===== config.mk =====
export PLATFORM = ihp-sg13g2
export DESIGN_NAME = scmp_bus_seq
export DESIGN_NICKNAME = d
export VERILOG_FILES = /design/src/rtl/scmp_bus_seq.sv
export SDC_FILE = /design/constraint.sdc
export NUM_CORES = 1
export LEC_CHECK = 0
export BUFFER_PORTS_ARGS = -buffer_cell sg13g2_buf_4
export CAP_MARGIN = 20
export CORE_MARGIN = 24
export CORE_UTILIZATION = 45
export DETAILED_ROUTE_END_ITERATION = 6
export PLACE_DENSITY = 0.74
export SETUP_SLACK_MARGIN = 0.2
export SLEW_MARGIN = 20
export SYNTH_ARGS = -nofsm -noshare
export SYNTH_HDL_FRONTEND = slang
export SYNTH_SLANG_ARGS = --single-unit
export TNS_END_PERCENT = 5

===== constraint.sdc =====
create_clock -name clk -period 2.75 [get_ports clk]
set_input_delay 0.55 -clock clk [delete_from_list [all_inputs] [get_ports clk]]
set_output_delay 0.55 -clock clk [all_outputs]
set_load 0.03 [all_outputs]

===== src/rtl/scmp_bus_seq.sv =====
// External bus sequencer: arbitrates for the daisy-chained bus, then runs one
// address/strobe cycle with programmable wait states and hold extension.
module scmp_bus_seq #(
    parameter int AW   = 16,
    parameter int DW   = 8,
    parameter int FW   = 4,
    parameter int WMAX = 7,
    localparam int AB  = AW - (DW - FW),
    localparam int CW  = $clog2(WMAX + 1)
) (
    input  logic          clk,
    input  logic          rst_n,
    input  logic          req_i,
    input  logic          req_we_i,
    input  logic [AW-1:0] req_addr_i,
    input  logic [DW-1:0] req_wdata_i,
    input  logic [FW-1:0] req_flags_i,
    input  logic [CW-1:0] wait_cfg_i,
    output logic          ack_o,
    output logic [DW-1:0] rdata_o,
    output logic          busy_o,
    output logic [AB-1:0] addr_o,
    input  logic [DW-1:0] D_i,
    output logic [DW-1:0] D_o,
    output logic          D_oe,
    output logic          ADS_n,
    output logic          RD_n,
    output logic          WR_n,
    input  logic          hold_i,
    output logic          breq_o,
    input  logic          enin_i,
    output logic          enout_o
);

    typedef enum logic [2:0] {
        S_IDLE,
        S_ARB,
        S_ADDR,
        S_STRB,
        S_DONE
    } state_t;

    state_t        state, state_nx;
    logic          we_q;
    logic [AW-1:0] addr_q;
    logic [DW-1:0] wdata_q;
    logic [FW-1:0] flags_q;
    logic [CW-1:0] wait_q;
    logic [CW-1:0] cnt_q;
    logic [DW-1:0] rdata_q;
    logic [CW-1:0] wait_clamped;
    logic          strb_last;

    // Compare in int width so the clamp stays meaningful when WMAX+1 is not a power of two.
    assign wait_clamped = (int'(wait_cfg_i) > WMAX) ? CW'(WMAX) : wait_cfg_i;
    // hold_i only matters once the wait counter has run out.
    assign strb_last    = (state == S_STRB) && (cnt_q == '0) && !hold_i;

    always_ff @(posedge clk or negedge rst_n) begin
        if (!rst_n) begin
            state <= S_IDLE;
        end else begin
            state <= state_nx;
        end
    end

    always_comb begin
        state_nx = state;
        case (state)
            S_IDLE:  if (req_i)     state_nx = S_ARB;
            S_ARB:   if (enin_i)    state_nx = S_ADDR;
            S_ADDR:                 state_nx = S_STRB;
            S_STRB:  if (strb_last) state_nx = S_DONE;
            S_DONE:                 state_nx = S_IDLE;
            default:                state_nx = S_IDLE;
        endcase
    end

    always_ff @(posedge clk or negedge rst_n) begin
        if (!rst_n) begin
            we_q    <= 1'b0;
            addr_q  <= '0;
            wdata_q <= '0;
            flags_q <= '0;
            wait_q  <= '0;
            cnt_q   <= '0;
            rdata_q <= '0;
        end else begin
            if (state == S_IDLE && req_i) begin
                we_q    <= req_we_i;
                addr_q  <= req_addr_i;
                wdata_q <= req_wdata_i;
                flags_q <= req_flags_i;
                wait_q  <= wait_clamped;
            end
            if (state == S_ADDR) begin
                cnt_q <= wait_q;
            end else if (state == S_STRB && cnt_q != '0) begin
                cnt_q <= cnt_q - CW'(1);
            end
            if (strb_last && !we_q) begin
                rdata_q <= D_i;
            end
        end
    end

    always_comb begin
        ADS_n  = 1'b1;
        RD_n   = 1'b1;
        WR_n   = 1'b1;
        D_oe   = 1'b0;
        D_o    = '0;
        breq_o = 1'b0;
        ack_o  = 1'b0;
        case (state)
            S_ARB: begin
                breq_o = 1'b1;
            end
            S_ADDR: begin
                breq_o = 1'b1;
                ADS_n  = 1'b0;
                D_oe   = 1'b1;
                D_o    = {flags_q, addr_q[AW-1:AB]};
            end
            S_STRB: begin
                breq_o = 1'b1;
                if (we_q) begin
                    WR_n = 1'b0;
                    D_oe = 1'b1;
                    D_o  = wdata_q;
                end else begin
                    RD_n = 1'b0;
                end
            end
            S_DONE: begin
                ack_o = 1'b1;
            end
            default: ;
        endcase
    end

    assign busy_o  = (state != S_IDLE);
    assign enout_o = enin_i & ~breq_o;
    assign addr_o  = addr_q[AB-1:0];
    assign rdata_o = rdata_q;

endmodule


After elaboration in Yosys (flattened, before gate mapping):

Index checks and enable logic that the tools add are counted.

* add/sub/neg operators: 1
* $mul: 0
* div/mod/pow operators: 0
* magnitude comparators: 0
* equal/unequal tests: 7
* shift-type cells: 0
* multiplexer cells: 16
* bitwise operators: 2
* reduce and logical (&&, ||, !) cells: 14

Operators by type and width (count)
* $pmux W8 S2: 1
* $mux W3: 5
* $pmux W3 S4: 1
* $mux W8: 1
* $mux W1: 7
* $eq A3 B2 Y1 const B: 2
* $logic_not A3 Y1: 2
* $ne A2 B2 Y1 const B: 3
* $reduce_bool A3 Y1: 2
* $logic_and A1 B1 Y1: 5
* $eq A3 B1 Y1 const B: 1
* $eq A3 B3 Y1 const B: 1
* $reduce_and A3 Y1: 1
* $reduce_or A3 Y1: 1
* $sub A3 B1 Y3 const B: 1
* $logic_not A1 Y1: 2
* $pmux W1 S2: 1
* $reduce_bool A2 Y1: 1
* $and A1 B1 Y1: 1
* $not A1 Y1: 1

* register bits: 46
* latch bits: 0
* RAM bits: 0
* bits in read-only memories: 0
* bits of input ports: 45
* output and inout bits: 36
* word-level logic and storage cells: 48
* memories: 0

Depth between registers and ports, before layout:

Gate-level depths: netlist of the first run.

* depth in word-level cells: 5
* mapped depth: 5
* gate-level depth less buffers: 3

Least setup slack after synthesis of the first run:

No wires, ideal clock.

* path type: reg-to-output
* start point: reg state[1]
* end point: out D_o[0]
* arrival time: 979 ps
* required time: 2200 ps
* slack: 1221 ps
* cell stages (with the launch flop): 5
* buffers on the path: 1
* path through: dfrbpq_1 nor2b_1 nand3_1 buf_1 o21ai_1

* cells in the longest elaborated chain, start to end: 2
* elaborated cells on any way between the ends: 3
* those cells by class: 2 x eq/ne; 1 x mux

Ends and longest elaborated chain
* start: declaration: RTL line 43 `state_t state, state_nx;`
* start signal: assignment: RTL line 63 `state <= state_nx;`
* $eq A3 B2 Y1: RTL line 115 `case (state)`
* $pmux W8 S2 *: RTL line 115
* end: declaration: RTL line 24 `output logic [DW-1:0] D_o,`

Every way passes the cells marked *; elsewhere a longest branch is shown, timed or not.

Worst setup path in the final report of the first run:

* start point: reg state[1]
* end point: out D_o[6]

The elaborated chain is that of the path after synthesis.

==> out/qor.txt, run 1 <==
Post-route DRC: 0
Comb power frac: 0.372
final worst path period need: 1.918 ns
1st-iter DRT viols: 74
period utilization: 0.6976
DPL Wire Length: 6369 um
CTS root buffer: buf_4
Synth area leaders: dfrbpq_1 61%, mux2_1 20%, o21ai_1 3.4%
Max H-tree Level: 3
LEAKAGE: 222.4 nW
Synth Net Count: 214
largest net degree at the start of global routing: 9
Overflow after GRT: 0
CTS tree: built
worst slew pin tran: 0.3461 ns
die area: 0.01923 mm^2
switching share of power: 0.2799
hold buffer count at cts: 0
latest clock arrival within the worst-skew pair: 0.22 ns
top cell type's share of synthesized area: 0.6091
largest area contributor in the netlist: dfrbpq_1
n_diodes: 0
CP endpoint kind: primary output
drt total wl: 7542 um
PD cells: 558.9 mW/mm^2
clk sinks: 46
Routed Antenna Nets: 0
Syn Area/Cell: 21.89 um^2
Max clock buf depth: 2
clock slew at reported path FFs: 0.04 ns
Worst Hold Depth: 1
Layout Nets: 301
crit path cell chain: nor2b_1 -> nand3_1 -> buf_1 -> o21ai_1 -> buf_4
final hold viol count: 0
Post-Syn Instances: 169
Max Freq: 521.3 MHz
GPL Wtd Cong: 0.5518
VDD IR-drop max: 0.003902 V
Worst path slowest cell: dfrbpq_1
vias in the first global route: 1,623
RSZ-0062 raised after global routing: no
Metal4 wire len: 112 um
status: completed
R2R cell count: 5
Die W: 138.7 um
wl on Metal2: 4037 um
I/O pin cnt: 81
Total GRT Usage: 0.05562
post-route setup TNS: 0 ns
Core Region: 0.007845 mm^2
Layout area overhead: 33.84%
Buffers on Ports: 80
CP startpoint kind: flop
count leader, synth: dfrbpq_1
Initial Util: 0.4716
first-pass GRT wire length: 11,480 um
Critical Path RT: 2.20 ns
antenna violations before repair: 0
CTS resizes: 0
# setup viols final: 0
Min Hold Slack: 0.3206 ns
slew margin rel.: 0.8620
worst hold-check path type: flop to flop
Via Count: 1,380
Vias/cell: 5.391
Arr. time, crit path: 1.37 ns
setup bufs post-CTS: 0
Seq cells post-synth: 46
Util after Layout: 0.6311
num rows: 23
max cap viols: 0
top_reg_cell synth: dfrbpq_1
Sequential Power Share: 0.535
slowest stage delay, CP: 0.25 ns
Setup Skew: 0.003469 ns
Seq/Total Area, Yosys: 0.6091
routed wl Metal3: 3392 um
share of layout cells above drive strength 1: 0.3555
setup slack at placement: 1.090 ns
Power Internal: 0.001992 W
Max Fanout on Critical Path: 8
Tap Count: 0
post-synth cell types: 21
Yosys warnings: 1
max-slew violations: 0
CTS buffer count: 9
WL/cell: 29.46 um
Synth Cell Area: 0.003700 mm^2
Setup CP Type: flop to primary output
clock share of power: 0.093
Commonest cells post-synth: 46 x dfrbpq_1, 40 x mux2_1, 16 x buf_1, 14 x o21ai_1, 13 x inv_1
Pre-antenna DRT Iters: 3
switching power: 0.0007745 W
Die Span Y: 138.7 um
pins over their fanout limit: 0
final worst setup slack: 0.8316 ns
[power groups by stage]
| stage | combinational, W | sequential, W | clock [W] |
|---|---|---|---|
| 3_5_place_dp | 0.00104 | 0.00150 | 0 |
| 6_report | 0.00103 | 0.00148 | 0.000257 |
| 5_1_grt | 0.00110 | 0.00151 | 0.000297 |
| 2_1_floorplan | 0.000611 | 0.00150 | 0 |
| 4_1_cts | 0.00105 | 0.00149 | 0.000269 |
| 3_3_place_gp | 0.00103 | 0.00149 | 0 |
[layout by cell type, fill, tap and decap left out]
| cell type | netlist | layout |
|---|---|---|
| nor2_1 | 3 | 3 |
| buf_1 | 16 | 15 |
| nand2_1 | 3 | 3 |
| dfrbpq_1 | 46 | 46 |
| nand3_1 | 11 | 11 |
| nor2b_1 | 3 | 3 |
| inv_1 | 13 | 15 |
| or2_1 | 3 | 3 |
| and2_1 | 2 | 2 |
| or4_2 | 1 | 1 |
| a21o_1 | 1 | 1 |
| nand3b_1 | 2 | 2 |
| nor3_2 | 1 | 1 |
| buf_4 | 3 | 89 |
| or4_1 | 1 | 1 |
| nand2b_1 | 3 | 3 |
| a221oi_1 | 1 | 1 |
| mux2_1 | 40 | 40 |
| a22oi_1 | 1 | 1 |
| a21oi_1 | 1 | 1 |
| o21ai_1 | 14 | 14 |
[final cells by class]
cell class	count	area, um^2
timing repair buffer	95	1270
fill	388	2894
sequential	46	2253
inverter	13	70.76
clock buffer	9	130.6
multi-input combinational	91	1216
clock inverter	2	10.89
[kinds of logic (layout without fill, tap and decap cells)]
family / after synthesis / count (layout) / synth area share
DFF: 46 / 46 / 0.6091
buffers and inverters: 32 / 119 / 0.06229
and+or+nand+nor: 33 / 33 / 0.08534
AOI/OAI and AO/OA: 18 / 18 / 0.04707
muxes: 40 / 40 / 0.1962
[sequential cells by signal, summed over array words and instances (netlist names)]
| register | flops |
|---|---|
| addr_q | 16 |
| rdata_o | 8 |
| wdata_q | 8 |
| flags_q | 4 |
| cnt_q | 3 |
| state | 3 |
| wait_q | 3 |
| we_q | 1 |
[per-layer routing]
layer / vias up / GRT usage / part of all wire
Metal1: 779 / - / -
Metal2: 589 / 0.1378 / 0.54
Metal4: 0 / 0.001907 / 0.015
Metal3: 12 / 0.08854 / 0.45
Metal5: - / 0 / 0
[stage by stage]
| step | total power [W] | instance area [um^2] | std cells |
|---|---|---|---|
| 2_1_floorplan | 0.002111 | 3700 | 169 |
| 3_3_place_gp | 0.002520 | 4810 | 245 |
| 3_5_place_dp | 0.002539 | 4810 | 245 |
| 4_1_cts | 0.002801 | 4952 | 256 |
| 5_1_grt | 0.002912 | 4952 | 256 |
| 6_report | 0.002767 | 4952 | 256 |
[final timing paths]
path / to / from / slack (ns)
setup / recovery: D_o[6] / state[1]$_DFFE_PN0P_ / 0.83
hold / removal: wdata_q[6]$_DFFE_PN0P_ / wdata_q[6]$_DFFE_PN0P_ / 0.32
setup reg to reg: addr_q[9]$_DFFE_PN0P_ / state[0]$_DFFE_PN0P_ / 1.20
hold reg to reg: wdata_q[6]$_DFFE_PN0P_ / wdata_q[6]$_DFFE_PN0P_ / 0.32
max in group asynchronous: addr_q[8]$_DFFE_PN0P_ / rst_n / 1.58
min in group asynchronous: addr_q[0]$_DFFE_PN0P_ / rst_n / 0.53
[critical path, delay by kind of cell, from the launching register on]
family	cells	cell delay, ns
compound gates	1	0.15
simple gates	2	0.40
buf+inv	2	0.34
flops	1	0.25
Note: power is estimated with default switching activity, not from simulation.
==> inputs of run 2 (changes only) <==
--- a/config.mk
+++ b/config.mk
@@ -10,7 +10,7 @@
 export CORE_MARGIN = 24
 export CORE_UTILIZATION = 45
 export DETAILED_ROUTE_END_ITERATION = 6
-export PLACE_DENSITY = 0.74
+export PLACE_DENSITY = 0.77
 export SETUP_SLACK_MARGIN = 0.2
 export SLEW_MARGIN = 20
 export SYNTH_ARGS = -nofsm -noshare
==> constraint.sdc (replaced) <==
create_clock -name clk -period 1.75 [get_ports clk]
set_input_delay 0.35 -clock clk [delete_from_list [all_inputs] [get_ports clk]]
set_output_delay 0.35 -clock clk [all_outputs]
set_load 0.03 [all_outputs]
==> out/qor.txt, run 2 (synthesis results as in run 1) <==
Max clock buf depth: 2
hold buffer count at cts: 0
clock slew at reported path FFs: 0.05 ns
VDD IR-drop max: 0.01079 V
Pre-antenna DRT Iters: 4
max cap viols: 0
Power Internal: 0.003152 W
I/O pin cnt: 81
Buffers on Ports: 80
Setup CP Type: flop to primary output
share of layout cells above drive strength 1: 0.3678
drt total wl: 7639 um
status: completed
n_diodes: 0
Die Span Y: 138.7 um
post-route setup TNS: 0 ns
num rows: 23
Overflow after GRT: 0
Sequential Power Share: 0.532
1st-iter DRT viols: 63
CTS root buffer: buf_4
Die W: 138.7 um
# setup viols final: 0
RSZ-0062 raised after global routing: no
Setup Skew: 0.004214 ns
PD cells: 874.4 mW/mm^2
antenna violations before repair: 0
Core Region: 0.007845 mm^2
CP startpoint kind: flop
latest clock arrival within the worst-skew pair: 0.23 ns
die area: 0.01923 mm^2
vias in the first global route: 1,605
Max Freq: 691.7 MHz
Routed Antenna Nets: 0
most frequent cells in the layout: 89 x buf_4, 45 x dfrbpq_1, 40 x mux2_1, 17 x buf_1, 15 x inv_1
clk sinks: 46
largest net degree at the start of global routing: 9
final worst path period need: 1.446 ns
clock share of power: 0.093
first-pass GRT wire length: 11,350 um
switching power: 0.001218 W
slew margin rel.: 0.8523
Util after Layout: 0.6371
DPL Wire Length: 6375 um
worst hold-check path type: flop to flop
max-slew violations: 0
Layout area overhead: 35.12%
commonest non-fill, non-tap cell in the layout: buf_4
wl on Metal2: 4366 um
CTS tree: built
Max H-tree Level: 3
max reg flops: 16
Layout Nets: 306
Comb power frac: 0.375
worst slew pin tran: 0.3702 ns
pins over their fanout limit: 0
WL/cell: 29.27 um
GPL Wtd Cong: 0.5220
Initial Util: 0.4716
LEAKAGE: 213.4 nW
final hold viol count: 0
Critical Path RT: 1.40 ns
Vias/cell: 5.345
switching share of power: 0.2787
Post-route DRC: 0
period utilization: 0.8261
Tap Count: 0
CTS buffer count: 9
Arr. time, crit path: 1.10 ns
CP endpoint kind: primary output
Max Fanout on Critical Path: 7
Metal4 wire len: 60 um
Via Count: 1,395
routed wl Metal3: 3211 um
Biggest register: addr_q
Total GRT Usage: 0.05572
-- run 2: cell types whose count changed in the layout (fill, tap and decap cells not counted) --
| cell | before | now |
|---|---|---|
| dfrbpq_2 | 0 | 1 |
| buf_1 | 15 | 17 |
| nor2b_1 | 3 | 2 |
| buf_2 | 0 | 3 |
| dfrbpq_1 | 46 | 45 |
| nor2b_2 | 0 | 1 |
-- run 2: through the flow --
stage	power [W]	hold WS, ns	instance area (um^2)	cells	setup slack, ns
3_5_place_dp	0.003988	0.3048	4839	249	0.3213
2_1_floorplan	0.003318	0.2765	3700	169	0.4206
3_3_place_gp	0.003955	0.3009	4839	249	0.3570
5_1_grt	0.004593	0.2811	4999	261	0.2056
4_1_cts	0.004412	0.3012	4991	261	0.2344
6_report	0.004371	0.3085	4999	261	0.3043
-- run 2: power groups by stage --
stage	clock network, W	logic [W]	registers (W)
after CTS	0.000423	0.00165	0.00233
after detailed placement	0	0.00164	0.00235
after global placement	0	0.00162	0.00234
after global routing	0.000460	0.00176	0.00238
final	0.000408	0.00164	0.00233
after floorplan	0	0.000960	0.00236
-- run 2: layout make-up --
cell class | instances | area [um^2]
Clock buffer | 9 | 130.6
Clock inverter | 2 | 10.89
Fill cell | 415 | 2847
Inverter | 13 | 70.76
Multi-Input combinational cell | 91 | 1219
Sequential cell | 46 | 2255
Timing Repair Buffer | 100 | 1312
-- run 2: critical path: stages (launching register included) --
cell	delay, ns
dfrbpq_2	0.22
nor2b_2	0.14
nand3_1	0.12
buf_2	0.13
o21ai_1	0.12
buf_4	0.15
-- run 2: worst paths after layout --
kind	start	end	slack, ns	cells past startpoint
min reg2reg	wait_q[2]$_DFFE_PN0P_	cnt_q[2]$_DFFE_PN0P_	0.31	2
max	state[1]$_DFFE_PN0P_	D_o[1]	0.30	5
min in group asynchronous	rst_n	rdata_o[7]$_DFFE_PN0P_	0.32	1
min	wait_q[2]$_DFFE_PN0P_	cnt_q[2]$_DFFE_PN0P_	0.31	2
max in group asynchronous	rst_n	wdata_q[6]$_DFFE_PN0P_	0.90	3
max reg2reg	state[2]$_DFFE_PN0P_	rdata_o[0]$_DFFE_PN0P_	0.44	4
-- run 2: layer usage --
layer   up-vias  share of wire  track usage
Metal4        0         0.0079            0
Metal1      789              -            -
Metal5        -              0            0
Metal2      595           0.57       0.1469
Metal3       11           0.42      0.08342
-- run 2: timing repair --
action / CTS / global route
gates resized for setup: 1 / 4
setup buffers: 1 / 0
hold endpoints to repair: 0 / 0
setup endpoints to repair: 9 / 8
==> inputs of run 3 (changes only) <==
--- a/config.mk
+++ b/config.mk
@@ -5,6 +5,7 @@
 export SDC_FILE = /design/constraint.sdc
 export NUM_CORES = 1
 export LEC_CHECK = 0
+export ABC_AREA = 1
 export BUFFER_PORTS_ARGS = -buffer_cell sg13g2_buf_4
 export CAP_MARGIN = 20
 export CORE_MARGIN = 24
==> constraint.sdc (replaced) <==
create_clock -name clk -period 1.3 [get_ports clk]
set_input_delay 0.26 -clock clk [delete_from_list [all_inputs] [get_ports clk]]
set_output_delay 0.26 -clock clk [all_outputs]
set_load 0.03 [all_outputs]
==> out/qor.txt, run 3 <==
largest net degree at the start of global routing: 9
WL/cell: 26.00 um
clk sinks: 46
area of the multi-input gates: 0.001297 mm^2
vias in the first global route: 1,750
worst hold-check path type: input pin to flop
CP endpoint kind: primary output
n_diodes: 0
post-synth cell types: 18
# setup viols final: 3
latest clock arrival within the worst-skew pair: 0.23 ns
Total GRT Usage: 0.05864
Core Region: 0.007971 mm^2
first-pass GRT wire length: 12,210 um
status: complete, but fails checks
CP startpoint kind: flop
1st-iter DRT viols: 126
largest area contributor in the netlist: dfrbpq_1
hold buffer count at cts: 0
Setup CP Type: flop to primary output
final hold viol count: 0
Initial Util: 0.4751
max-slew violations: 0
Max Freq: 767.6 MHz
period utilization: 1.002
GPL Wtd Cong: 0.5427
final worst setup slack: -0.002836 ns
Post-Syn Instances: 215
commonest non-fill, non-tap cell in the layout: buf_4
RSZ-0062 raised after global routing: yes
setup slack at placement: 0.09890 ns
Post-route DRC: 0
Max clock buf depth: 2
routed wl Metal3: 3811 um
Layout area overhead: 41.45%
num rows: 23
slew margin rel.: 0.9128
Buffers on Ports: 80
LEAKAGE: 206.0 nW
Yosys warnings: 1
failing checks: negative setup slack
CTS tree: built
Via Count: 1,684
final worst path period need: 1.303 ns
slowest stage delay, CP: 0.22 ns
max cap viols: 0
worst slew pin tran: 0.2187 ns
Metal4 wire len: 67 um
wl on Metal2: 4362 um
PD cells: 1152 mW/mm^2
Biggest register: addr_q
CTS buffer count: 9
Arr. time, crit path: 1.04 ns
Synth area leaders: dfrbpq_1 60%, mux2_1 9.6%, nand2_1 8.8%
antenna violations before repair: 0
share of layout cells above drive strength 1: 0.3785
die area: 0.01952 mm^2
DPL Wire Length: 6554 um
top cell type's share of synthesized area: 0.5951
CTS root buffer: buf_4
VDD IR-drop max: 0.005445 V
clock slew at reported path FFs: 0.05 ns
Synth Cell Area: 0.003787 mm^2
top_reg_cell synth: dfrbpq_1
crit path cell chain: inv_8 -> nor2_2 -> nand2_2 -> nor2_2 -> buf_1 -> nand2_2 -> o21ai_1 -> buf_4
Synth Net Count: 260
Routed Antenna Nets: 0
Seq cells post-synth: 46
post-route setup TNS: -0.005586 ns
Vias/cell: 5.312
Overflow after GRT: 0
Min Hold Slack: 0.1930 ns
Tap Count: 0
I/O pin cnt: 81
most frequent cells in the layout: 88 x buf_4, 43 x dfrbpq_1, 38 x nand2_1, 21 x inv_1, 20 x mux2_1
Seq. cell area: 0.002259 mm^2
Commonest cells post-synth: 46 x dfrbpq_1, 46 x nand2_1, 20 x mux2_1, 19 x inv_1, 18 x nor2_1
Setup Skew: 0.003286 ns
Max H-tree Level: 3
drt total wl: 8241 um
fill count: 401
Max Fanout on Critical Path: 2
Seq/Total Area, Yosys: 0.5951
Worst path slowest cell: dfrbpq_2
Layout Nets: 362
pins over their fanout limit: 0
Die W: 139.7 um
Die Span Y: 139.7 um
Pre-antenna DRT Iters: 4
Syn Area/Cell: 17.61 um^2
max reg flops: 16
Critical Path RT: 1.04 ns
[run 3: what timing repair did]
item                       CTS  global route
resized for setup           18             8
setup buffers                5             3
hold endpoints to repair     0             0
pin swaps                   14             9
setup endpoints to repair   44            50
[run 3: power breakdown]
part           switching [W]  internal [W]  total (W)
Sequential          0.000242       0.00284    0.00308
Clock               0.000299      0.000259   0.000558
Combinational        0.00129       0.00125    0.00253
Total                0.00183       0.00434    0.00617
[run 3: final timing paths]
kind	start	endpoint	slack [ns]	cells after the start
setup / recovery	state[1]$_DFFE_PN0P_	D_o[0]	-0.003	8
hold / removal	D_i[5]	rdata_o[5]$_DFFE_PN0P_	0.19	3
setup reg to reg	state[1]$_DFFE_PN0P_	rdata_o[4]$_DFFE_PN0P_	0.09	10
hold reg to reg	wait_q[0]$_DFFE_PN0P_	wait_q[0]$_DFFE_PN0P_	0.30	2
max in group asynchronous	rst_n	wdata_q[2]$_DFFE_PN0P_	0.66	3
min in group asynchronous	rst_n	addr_q[4]$_DFFE_PN0P_	0.23	1
[run 3: kinds of logic (layout without fill, tap and decap cells)]
logic type	count (synthesis)	in the layout	synth area share
buffers and inverters	39	141	0.06996
muxes	20	20	0.09583
and+or+nand+nor	81	81	0.1672
xor gates and xnor gates	1	1	0.003833
AOI/OAI and AO/OA	28	28	0.06804
DFF	46	46	0.5951
[run 3: per-layer routing]
layer / global-route usage / vias to the layer above / part of all wire
Metal5: 0 / - / 0
Metal4: 0 / 0 / 0.0081
Metal3: 0.09599 / 16 / 0.46
Metal2: 0.1439 / 743 / 0.53
Metal1: - / 925 / -
[run 3: critical path: cells and delay by family, from the launching register on]
kind                   cells  cell delay [ns]
buffers and inverters      3             0.28
DFF                        1             0.22
and+or+nand+nor            4             0.26
AOI/OAI and AO/OA          1             0.06
[run 3: layout make-up]
cell class,count,area share
inverters,21,0.02473
repair buffers,109,0.2849
flip-flops and latches,46,0.4217
clock inverters,2,0.002033
multi-input cells,130,0.2422
clock buffers,9,0.02439
[run 3: metrics by stage]
step | util | power, W | instance area, um^2 | cells
floorplan | - | 0.004454 | 3798 | 215
global placement | 0.6278 | 0.005357 | 5004 | 298
detailed placement | 0.6278 | 0.005418 | 5004 | 298
CTS | 0.6640 | 0.006148 | 5293 | 314
global route | 0.6720 | 0.006492 | 5356 | 317
finish | 0.6720 | 0.006168 | 5356 | 317
